**src/rtl/hpc3_rand_pkg.sv**
```systemverilog
// -----------------------------------------------------------------------------
// hpc3_rand_pkg
//
// Shared definitions for the HPC3 GF(4) fresh-randomness source:
//   - 128-bit LFSR geometry and feedback tap positions
//   - number of 32-bit seed words that make up one full LFSR state
//   - FSM state encoding of the generator
//   - calc_zw(): width of one Z (or R) vector for a given share count
// -----------------------------------------------------------------------------
package hpc3_rand_pkg;

    localparam int unsigned STATE_W    = 128;
    localparam int unsigned SEED_WORDS = 4;

    // Feedback taps of the 128-bit Fibonacci LFSR (bit indices of S).
    localparam int unsigned TAP0 = 127;
    localparam int unsigned TAP1 = 125;
    localparam int unsigned TAP2 = 100;
    localparam int unsigned TAP3 = 98;

    // FAULT is only ever entered when the health monitor is built in.
    typedef enum logic [1:0] {
        SEED   = 2'd0,
        WARMUP = 2'd1,
        RUN    = 2'd2,
        FAULT  = 2'd3
    } rand_state_e;

    // Z (and R) width consumed per cycle by the shared multipliers.
    function automatic int unsigned calc_zw(input int unsigned shares);
        return 2 * shares * (shares - 1);
    endfunction

endpackage

```
**src/rtl/lfsr128_adv.sv**
```systemverilog
// -----------------------------------------------------------------------------
// lfsr128_adv
//
// Purely combinational multi-step advance of the 128-bit LFSR.
// One single step is:  fb = S[127]^S[125]^S[100]^S[98];  S = {S[126:0], fb}
// and this block applies STEPS of them back to back.
//
// Parameters:
//   STEPS     number of single LFSR steps unrolled into one advance
//
// Ports:
//   StatexDI  in  128  LFSR state before the advance
//   StatexDO  out 128  LFSR state after STEPS single steps
// -----------------------------------------------------------------------------
module lfsr128_adv
    import hpc3_rand_pkg::*;
#(
    parameter int unsigned STEPS = 96
) (
    input  logic [STATE_W-1:0] StatexDI,
    output logic [STATE_W-1:0] StatexDO
);

    logic [STATE_W-1:0] stepState;
    logic               fb;

    always_comb begin
        stepState = StatexDI;
        fb        = 1'b0;
        for (int unsigned i = 0; i < STEPS; i++) begin
            fb        = stepState[TAP0] ^ stepState[TAP1] ^ stepState[TAP2] ^ stepState[TAP3];
            stepState = {stepState[STATE_W-2:0], fb};
        end
        StatexDO = stepState;
    end

endmodule

```
**src/rtl/hpc3_gf4_rand_source.sv**
```systemverilog
// -----------------------------------------------------------------------------
// hpc3_gf4_rand_source
//
// Fresh-randomness producer for the shared HPC3 GF(4) square-scale multipliers
// of the masked AES S-box. A 128-bit LFSR, seeded by the host with four 32-bit
// words, is advanced by RAND_W steps per produced word; the low RAND_W bits of
// the advanced state form one word W, split into Z (low half) and R (high half).
// Words leave through a valid/ready handshake: each word is presented until it
// is accepted, exactly once, and the next word is loaded on the accepting edge.
//
// Parameters:
//   SHARES       number of masking shares (2..6); ZW = 2*SHARES*(SHARES-1)
//   WARMUP_ADV   advances discarded after seeding (0..255)
//
// Ports:
//   ClkxCI        in   1   clock, rising edge
//   RstxBI        in   1   asynchronous active-low reset
//   SeedValidxSI  in   1   seed word strobe (only honoured in SEED)
//   SeedxDI       in  32   seed word, k-th strobe fills S[32k+31:32k]
//   ReseedxSI     in   1   reseed request, wins over everything but reset
//   _ZxDO         out ZW   blinding randomness (multiplier Z input)
//   _RxDO         out ZW   refresh randomness (multiplier R input)
//   ValidxSO      out  1   Z/R word valid
//   ReadyxSI      in   1   consumer accepts the current word
//   SeededxSO     out  1   generator is in RUN
//   ErrorxSO      out  1   sticky health fault (0 unless monitor built in)
//
// Build option:
//   HPC3_RAND_HEALTH_EN  adds a repetition / all-zero monitor on every newly
//                        loaded word and the FAULT state; left undefined,
//                        ErrorxSO is tied low and FAULT is unreachable.
// -----------------------------------------------------------------------------
module hpc3_gf4_rand_source
    import hpc3_rand_pkg::*;
#(
    parameter int unsigned SHARES     = 4,
    parameter int unsigned WARMUP_ADV = 4
) (
    input  logic                         ClkxCI,
    input  logic                         RstxBI,
    input  logic                         SeedValidxSI,
    input  logic [31:0]                  SeedxDI,
    input  logic                         ReseedxSI,
    output logic [calc_zw(SHARES)-1:0]   _ZxDO,
    output logic [calc_zw(SHARES)-1:0]   _RxDO,
    output logic                         ValidxSO,
    input  logic                         ReadyxSI,
    output logic                         SeededxSO,
    output logic                         ErrorxSO
);

    localparam int unsigned ZW     = calc_zw(SHARES);
    localparam int unsigned RAND_W = 2 * ZW;
    localparam int unsigned IDX_W  = $clog2(SEED_WORDS);

    generate
        if ((RAND_W > STATE_W) || (SHARES < 2) || (WARMUP_ADV > 255)) begin : gBadParams
            $error("hpc3_gf4_rand_source: unsupported SHARES/WARMUP_ADV (RAND_W must be <= 128)");
        end
    endgenerate

    rand_state_e         fsmQ, fsmD;
    logic [STATE_W-1:0]  stateQ, stateD;
    logic [STATE_W-1:0]  advOut;
    logic [STATE_W-1:0]  seedMerged;
    logic [IDX_W-1:0]    idxQ, idxD;
    logic [7:0]          cntQ, cntD;
    logic [ZW-1:0]       zQ, zD;
    logic [ZW-1:0]       rQ, rD;
    logic                validQ, validD;
    logic                seededQ, seededD;
    logic [RAND_W-1:0]   wordNew;
    logic                wordLoad;
    logic                loadOk;

    // Single advancer, always fed from the current state: WARMUP and RUN
    // never need an advance in the same cycle, so one instance suffices.
    lfsr128_adv #(
        .STEPS (RAND_W)
    ) uAdv (
        .StatexDI (stateQ),
        .StatexDO (advOut)
    );

    assign wordNew = advOut[RAND_W-1:0];

    // Current state with the incoming seed word dropped into slot idxQ.
    always_comb begin
        seedMerged = stateQ;
        seedMerged[{idxQ, 5'd0} +: 32] = SeedxDI;
    end

`ifdef HPC3_RAND_HEALTH_EN
    logic errQ, errD;
    logic repFault;

    // Output registers always hold the previously loaded word (or zero right
    // after seeding, in which case the equality test coincides with the
    // all-zero test), so no separate history register is needed.
    assign repFault = (wordNew == '0) || (wordNew == {rQ, zQ});
    assign loadOk   = ~repFault;
    assign ErrorxSO = errQ;
`else
    assign loadOk   = 1'b1;
    assign ErrorxSO = 1'b0;
`endif

    always_comb begin
        fsmD     = fsmQ;
        stateD   = stateQ;
        idxD     = idxQ;
        cntD     = cntQ;
        zD       = zQ;
        rD       = rQ;
        validD   = validQ;
        seededD  = seededQ;
        wordLoad = 1'b0;
`ifdef HPC3_RAND_HEALTH_EN
        errD     = errQ;
`endif

        if (ReseedxSI) begin
            // Reseed dominates any simultaneous seed strobe or handshake.
            fsmD    = SEED;
            idxD    = '0;
            zD      = '0;
            rD      = '0;
            validD  = 1'b0;
            seededD = 1'b0;
`ifdef HPC3_RAND_HEALTH_EN
            errD    = 1'b0;
`endif
        end else begin
            case (fsmQ)
                SEED: begin
                    if (SeedValidxSI) begin
                        stateD = seedMerged;
                        idxD   = idxQ + IDX_W'(1);
                        if (idxQ == IDX_W'(SEED_WORDS - 1)) begin
                            // The all-zero state is the LFSR's lock-up point.
                            if (seedMerged == '0) begin
                                stateD = {{(STATE_W-1){1'b0}}, 1'b1};
                            end
                            fsmD = WARMUP;
                            cntD = '0;
                        end
                    end
                end

                // With WARMUP_ADV = 0 this state lasts a single cycle and only
                // performs the advance that produces the first word.
                WARMUP: begin
                    stateD = advOut;
                    if (cntQ == 8'(WARMUP_ADV)) begin
                        wordLoad = 1'b1;
                    end else begin
                        cntD = cntQ + 8'd1;
                    end
                end

                RUN: begin
                    if (validQ && ReadyxSI) begin
                        stateD   = advOut;
                        wordLoad = 1'b1;
                    end
                end

                // FAULT: hold everything until reseed or reset.
                default: ;
            endcase

            if (wordLoad) begin
                if (loadOk) begin
                    zD      = wordNew[ZW-1:0];
                    rD      = wordNew[RAND_W-1:ZW];
                    validD  = 1'b1;
                    seededD = 1'b1;
                    fsmD    = RUN;
                end else begin
                    validD  = 1'b0;
                    seededD = 1'b0;
                    fsmD    = FAULT;
`ifdef HPC3_RAND_HEALTH_EN
                    errD    = 1'b1;
`endif
                end
            end
        end
    end

    always_ff @(posedge ClkxCI or negedge RstxBI) begin
        if (!RstxBI) begin
            fsmQ    <= SEED;
            stateQ  <= '0;
            idxQ    <= '0;
            cntQ    <= '0;
            zQ      <= '0;
            rQ      <= '0;
            validQ  <= 1'b0;
            seededQ <= 1'b0;
        end else begin
            fsmQ    <= fsmD;
            stateQ  <= stateD;
            idxQ    <= idxD;
            cntQ    <= cntD;
            zQ      <= zD;
            rQ      <= rD;
            validQ  <= validD;
            seededQ <= seededD;
        end
    end

`ifdef HPC3_RAND_HEALTH_EN
    always_ff @(posedge ClkxCI or negedge RstxBI) begin
        if (!RstxBI) begin
            errQ <= 1'b0;
        end else begin
            errQ <= errD;
        end
    end
`endif

    assign _ZxDO     = zQ;
    assign _RxDO     = rQ;
    assign ValidxSO  = validQ;
    assign SeededxSO = seededQ;

endmodule
```
**config.mk**
```make
export PLATFORM = ihp-sg13g2
export DESIGN_NAME = hpc3_gf4_rand_source
export DESIGN_NICKNAME = d
export VERILOG_FILES = /design/src/rtl/hpc3_rand_pkg.sv /design/src/rtl/lfsr128_adv.sv /design/src/rtl/hpc3_gf4_rand_source.sv
export SDC_FILE = /design/constraint.sdc
export NUM_CORES = 1
export LEC_CHECK = 0
export BUFFER_PORTS_ARGS = -buffer_cell sg13g2_buf_2
export CORE_ASPECT_RATIO = 1.75
export CORE_MARGIN = 20
export CORE_UTILIZATION = 60
export CTS_CLUSTER_DIAMETER = 100
export DETAILED_ROUTE_END_ITERATION = 8
export PLACE_DENSITY = 0.82
export REMOVE_ABC_BUFFERS = 1
export SYNTH_ARGS = -nofsm -noshare
export SYNTH_HDL_FRONTEND = slang
export SYNTH_SLANG_ARGS = --single-unit
export TNS_END_PERCENT = 1
```
**constraint.sdc**
```tcl
create_clock -name ClkxCI -period 3.4 [get_ports ClkxCI]
set_input_delay 0.34 -clock ClkxCI [delete_from_list [all_inputs] [get_ports ClkxCI]]
set_output_delay 0.34 -clock ClkxCI [all_outputs]
set_load 0.02 [all_outputs]
```
==> impl_metrics.yaml, run 1 <==
sta:
  hold_slack_ns: 0.235
  hold_viol_final: 0
  tightest_slew_ns: 0.366
  fin_crit_sh_pct: 61.6
  tns_ns: 0
  max_slew_margin_pct: 85.4
  period_needed_ns: 2.09
  grt_setup_unrepaired: "no"
  fanout_violations: 1
  drv_slew: 0
  setup_viol_count_final: 0
  clock.fmax_mhz: 478
  finClkSkew_ns: 0.0134
  timing.final.ws_setup_ns: 1.31
clock_network:
  h-tree-depth: 5
  cts_buffer_depth: 3
  insertion_delay_ns: 0.38
  cts_tree: "built"
  cts_resized: 0
  clockRootBuffer: "buf_8"
  hold_buffers: 0
  cts_made_buffers: 49
  path_clk_slew_ns: 0.03
  cts_setup_buffers: 0
  cts_num_sinks: 189
setup_path:
  cp_data_required_time_ns: 3.64
  path_max_fanout: 8
  crit_buf_inv: 7
  slowest_stage: "xor2_1"
  path_cells: "xor2_1, buf_1, buf_2, buf_1, buf_1, buf_1, buf_1, buf_1, a22oi_1, o21ai_1"
  cp-start-kind: "register"
  cp-end-kind: "register"
  max_stage_delay_ns: 0.27
  r2r-start: "fsmQ[1]"
  crit_start: "fsmQ[1]"
  crit_type: "register to register"
  cp_common_cell: "buf_1"
  critPathTopFamily: "buffers and inverters"
  worstPathArrival_ns: 2.33
place:
  dp_hpwl_um: 38600
  port_buffers: 86
  globalplace.congestion: 0.581
  place_ws_ns: 1.42
floorplanning:
  rows: 61
  die_x_um: 175
  taps: 0
  die_area_sq_mm: 0.0482
  coreArea_sq_mm: 0.0310
  fp.dieH_um: 276
  ios: 88
  initial_utilization_pct: 61.6
synthesis:
  synth_flop_cell: "dfrbpq_1"
  netlist-cell-type-count: 32
  synth.top_cells.by_count: "dfrbpq_1 (189), o21ai_1 (148), a22oi_1 (144)"
  synth_warnings: 1
  synthCells: 1119
  synth_top_area_cell: "dfrbpq_1"
  yosys_register_bits: 189
  synth_top_area_share_pct: 48.5
  syn_area_per_cell_sq_um: 17.0
  synth_seq_area_share_pct: 48.5
  syn-cell-area_sq_mm: 0.0191
  synth_area_leaders: "dfrbpq_1 (49%), a22oi_1 (8.2%), o21ai_1 (7.0%), nand2_1 (5.1%), mux2_1 (4.9%)"
  synth_most_common_cell: "dfrbpq_1"
cells_and_area:
  fin_nets: 1299
  n_antenna_cell: 0
  syn2layout_area_growth_pct: 9.87
  drive_gt1_share_pct: 11.7
  fin_util_pct: 67.6
global_routing:
  grt_pass1_vias: 9393
  grt_pass1_wl_um: 73500
  antenna_found_initial: 0
  grt.total_usage_pct: 13.8
  globalRoute.totalOverflow: 0
  grt_max_degree: 17
routing:
  vias_per_cell: 7.98
  ant_nets: 0
  wirelength_um: 50300
  firstDrtPassIters: 5
  drcViolationCount: 0
  dr_total_vias: 10076
  wire_per_inst_um: 39.8
  dr.first_iter.drc_count: 1089
status:
  outcome: "complete, but fails checks"
  violations: "max-fanout violations"
worst_hold_path:
  holdCritStartpoint: "SeedxDI[28]"
  hp-class: "primary input to register"
pwr:
  p_per_area_mw_per_mm2: 380
  p_leak_uw: 0.764
  p_total_uw: 7960
  ir_drop_v: 0.00594
job:
  drv_cap: 0
==> cell families after synthesis <==
kind of cell    share of synthesized area, %
other cells                           0.0381
compound gates                          16.1
simple gates                            15.2
xor+xnor                                7.76
buf+inv                                 7.52
mux                                     4.85
flops                                   48.5
==> cell type report <==
type / count / area (sq um)
Clock inverter: 3 / 16.3
Fill cell: 1439 / 10000
Clock buffer: 49 / 1500
Inverter: 15 / 83.5
Tie cell: 1 / 7.26
Multi-Input combinational cell: 792 / 8380
Timing Repair Buffer: 214 / 1710
Sequential cell: 189 / 9260
==> tightest hold or removal path, stage by stage <==
cell     delay [ns]
buf_2          0.10
a22oi_1        0.07
o21ai_1        0.06
==> flip-flops by register name, indices dropped and copies added (netlist names) <==
| name | flops |
|---|---|
| stateQ | 128 |
| _RxDO | 24 |
| _ZxDO | 24 |
| cntQ | 8 |
| fsmQ | 2 |
| idxQ | 2 |
| SeededxSO | 1 |
==> through the flow <==
| stage | std cells | instance area (sq um) |
|---|---|---|
| 6_report | 1263 | 21000 |
| 5_1_grt | 1263 | 21000 |
| 4_1_cts | 1263 | 21000 |
| 3_5_place_dp | 1211 | 19400 |
| 3_3_place_gp | 1211 | 19400 |
| 2_1_floorplan | 997 | 17700 |
==> where the power goes <==
part | switching (uW) | internal (uW) | total [uW]
sequential | 459 | 3660 | 4120
combinational | 1110 | 615 | 1730
clock | 716 | 1400 | 2120
==> cell usage in the layout (no fill, tap or decap) <==
cell type	count
buf_1	126
nor2_2	5
nand3_1	14
xnor2_1	54
nand4_1	8
nand2_2	2
nor2_1	23
and4_1	3
and2_1	51
a22oi_1	144
buf_8	33
a21oi_1	9
inv_2	1
tielo	1
o21ai_1	148
inv_1	17
xor2_1	48
or3_1	6
a221oi_1	1
nor4_2	3
nand2_1	135
nand2b_1	7
a21o_1	5
nor4_1	40
buf_16	16
nor2b_1	4
dfrbpq_1	189
buf_2	88
or2_1	4
nor3_1	27
mux2_1	51
==> per-layer routing <==
metal / wire length [um] / part of all wire [%] / track usage (%)
Metal2: 22000 / 44 / 35.7
Metal3: 19000 / 38 / 18.0
Metal4: 9110 / 18 / 4.39
Metal5: 146 / 0.29 / 0
==> final timing paths <==
check / to / slack [ns] / cells past startpoint
min in group asynchronous: stateQ[15] / 0.26 / 1
max in group asynchronous: stateQ[35] / 2.08 / 5
hold reg to reg: stateQ[119] / 0.30 / 2
hold / removal: stateQ[60] / 0.24 / 3
setup / recovery: stateQ[105] / 1.31 / 10
setup reg to reg: stateQ[105] / 1.31 / 10
(Power assumes the default switching activity.)
==> run 2: changes to the inputs <==
- ABC_AREA: unset -> 1
- CORE_UTILIZATION: 60 -> 55
- PLACE_DENSITY: 0.82 -> 0.78
- clock period: 3.4 -> 1.8 ns (I/O delays scaled with it)
==> impl_metrics.yaml, run 2 <==
synthesis:
  synthCells: 1615
  syn-cell-area_sq_mm: 0.0220
  synth_flop_cell: "dfrbpq_1"
  syn_area_per_cell_sq_um: 13.6
  netlist-cell-type-count: 26
  synth_top_area_share_pct: 42.2
  synth_top_area_cell: "dfrbpq_1"
  synth_seq_area_share_pct: 42.2
  yosys_register_bits: 189
  synth_warnings: 1
  synth_area_leaders: "dfrbpq_1 (42%), nand2_1 (16%), xnor2_1 (8.1%), o21ai_1 (5.9%), nand3_1 (4.3%)"
  synth_most_common_cell: "nand2_1"
  synth.top_cells.by_count: "nand2_1 (490), dfrbpq_1 (189), inv_1 (155)"
pwr:
  ir_drop_v: 0.0108
  p_leak_uw: 1.05
  p_switching_uw: 4180
  p_per_area_mw_per_mm2: 594
  seqPwrFrac_pct: 48.4
  intPower_uw: 10600
  clkPwrFrac_pct: 27.1
  switching_share_pct: 28.3
  p_comb_share_pct: 24.6
status:
  violations: "max-fanout violations"
  outcome: "complete, but fails checks"
setup_path:
  cp_data_required_time_ns: 2.05
  cp_common_cell: "buf_1"
  path_cells: "inv_2, nor2_1, nor2_1, buf_1, buf_1, buf_1, nand3_1, a22oi_1"
  slowest_stage: "nor2_1"
  cp-start-kind: "register"
  max_stage_delay_ns: 0.32
  r2r-start: "fsmQ[0]"
  crit_start: "fsmQ[0]"
  path_max_fanout: 7
  r2r_setup_slack_ns: 0.06
  cp-end-kind: "register"
  worstPathArrival_ns: 1.99
  crit_type: "register to register"
place:
  place_ws_ns: 0.0631
  dp_cells: 1800
  globalplace.congestion: 0.636
  port_buffers: 86
  dp_hpwl_um: 47000
job:
  drv_cap: 0
clock_network:
  cts_tree: "built"
  cts_num_sinks: 189
  h-tree-depth: 5
  cts_buffer_depth: 3
  clockRootBuffer: "buf_8"
  cts_made_buffers: 49
  path_clk_slew_ns: 0.03
  insertion_delay_ns: 0.39
floorplanning:
  coreArea_sq_mm: 0.0393
  fp.dieH_um: 304
  taps: 0
  die_area_sq_mm: 0.0581
  die_x_um: 191
  initial_utilization_pct: 55.9
  ios: 88
  rows: 69
cells_and_area:
  top_register: "stateQ"
  final_common_cell: "nand2_1"
  drive_gt1_share_pct: 11.7
  layout.cells.non_filler: 1857
  fin_nets: 1893
  largest_reg_flops: 128
  multi_input_area_sq_mm: 0.0106
  syn2layout_area_growth_pct: 13.0
  n_antenna_cell: 0
  regArea_sq_mm: 0.00926
  fill_cells: 2116
  final_cell_mix: "nand2_1 (490), dfrbpq_1 (188), inv_1 (157)"
sta:
  finClkSkew_ns: 0.00821
  grt_setup_unrepaired: "yes"
  fanout_violations: 1
  fin_crit_sh_pct: 96.8
  max_slew_margin_pct: 85.4
  tightest_slew_ns: 0.367
  timing.final.ws_setup_ns: 0.0572
  setup_viol_count_final: 0
  clock.fmax_mhz: 574
  hold_viol_final: 0
  drv_slew: 0
  period_needed_ns: 1.74
global_routing:
  grt.total_usage_pct: 13.2
  globalRoute.totalOverflow: 0
  grt_max_degree: 17
  grt_pass1_vias: 11414
  use_metal2_pct: 36.0
  metal4_usage_pct: 2.62
  grt_pass1_wl_um: 84700
  grtUsagemetal3_pct: 16.7
  antenna_found_initial: 0
  grt_busiest_layer: "Metal2"
routing:
  dr.first_iter.drc_count: 1317
  wl_metal3_um: 21200
  dr_total_vias: 12563
  ant_nets: 0
  dr_wl_metal4_um: 8500
  wire_per_inst_um: 31.2
  firstDrtPassIters: 5
  route.layer.metal2.wl_um: 28100
  drcViolationCount: 0
  wirelength_um: 57900
  vias_per_cell: 6.77
worst_hold_path:
  hp-class: "primary input to register"
  holdCritStartpoint: "SeedValidxSI"
run 2: changes by cell type in the layout (fill, tap and decap cells not counted), sizes merged, moves of 15 or more:
| cell | delta |
|---|---|
| mux2 | -35 |
| nor2 | +38 |
| a22oi | -65 |
| buf | +74 |
| xnor2 | +69 |
| nand2b | +15 |
| inv | +146 |
| and2 | -51 |
| xor2 | -48 |
| a21oi | +86 |
| nor4 | -41 |
| nor3 | -23 |
| nand2 | +369 |
| nand3 | +89 |
run 2: logic make-up after synthesis:
logic type	synth area share (%)
XOR/XNOR	8.13
AO/OA/AOI/OAI	14.0
multiplexers	1.32
other	0.0331
buffers and inverters	9.48
AND/OR/NAND/NOR	24.9
flip-flops	42.2
run 2: critical path: cells and delay by family (launching register included):
kind	cells	cell delay, ns
and+or+nand+nor	3	0.59
DFF	1	0.21
buffers and inverters	4	0.69
AOI/OAI and AO/OA	1	0.12
run 2: area by class of cell:
type	count	share of cell area, %
Clock buffer	49	6.06
Multi-Input combinational cell	1165	42.8
Clock inverter	3	0.0658
Timing Repair Buffer	289	10.2
Tie cell	1	0.0292
Sequential cell	189	37.3
Inverter	161	3.58
run 2: through the flow:
| stage | setup TNS (ns) | util [%] | hold WS (ns) | instance area (sq um) | total power [uW] |
|---|---|---|---|---|---|
| 3_3_place_gp | 0 | 59.1 | 0.277 | 23200 | 10600 |
| 3_5_place_dp | 0 | 59.1 | 0.280 | 23200 | 10700 |
| 6_report | 0 | 63.2 | 0.0258 | 24800 | 14700 |
| 5_1_grt | -0.00627 | 63.2 | 0.000472 | 24800 | 15300 |
| 2_1_floorplan | -336.26 | - | 0.233 | 20800 | 9340 |
| 4_1_cts | 0 | 63.0 | 0.000375 | 24800 | 14600 |
run 2: power groups by stage:
stage | registers (uW) | clock network (uW) | logic (uW)
2_1_floorplan | 6890 | 0 | 2450
5_1_grt | 7170 | 4180 | 3920
3_5_place_dp | 7150 | 0 | 3500
3_3_place_gp | 7150 | 0 | 3450
6_report | 7130 | 3990 | 3620
4_1_cts | 7110 | 3990 | 3550
run 2: metal layers:
metal   vias up  share of wire, %
Metal4       14                15
Metal2     5766                49
Metal3      951                37
Metal1     5832                 -
Metal5        -              0.16
run 2: path summary, 6_finish.rpt:
| path | endpoint | cells past startpoint |
|---|---|---|
| min in group asynchronous | _ZxDO[3] | 1 |
| hold reg to reg | _RxDO[16] | 2 |
| setup reg to reg | stateQ[57] | 8 |
| max in group asynchronous | _ZxDO[12] | 4 |
| setup / recovery | stateQ[57] | 8 |
| hold / removal | idxQ[0] | 3 |
run 2: what timing repair did:
action,4_1_cts,5_1_grt
hold endpoints to repair,4,0
setup endpoints to repair,0,8
setup buffers,0,4
gates resized for setup,0,7
hold buffers,1,0
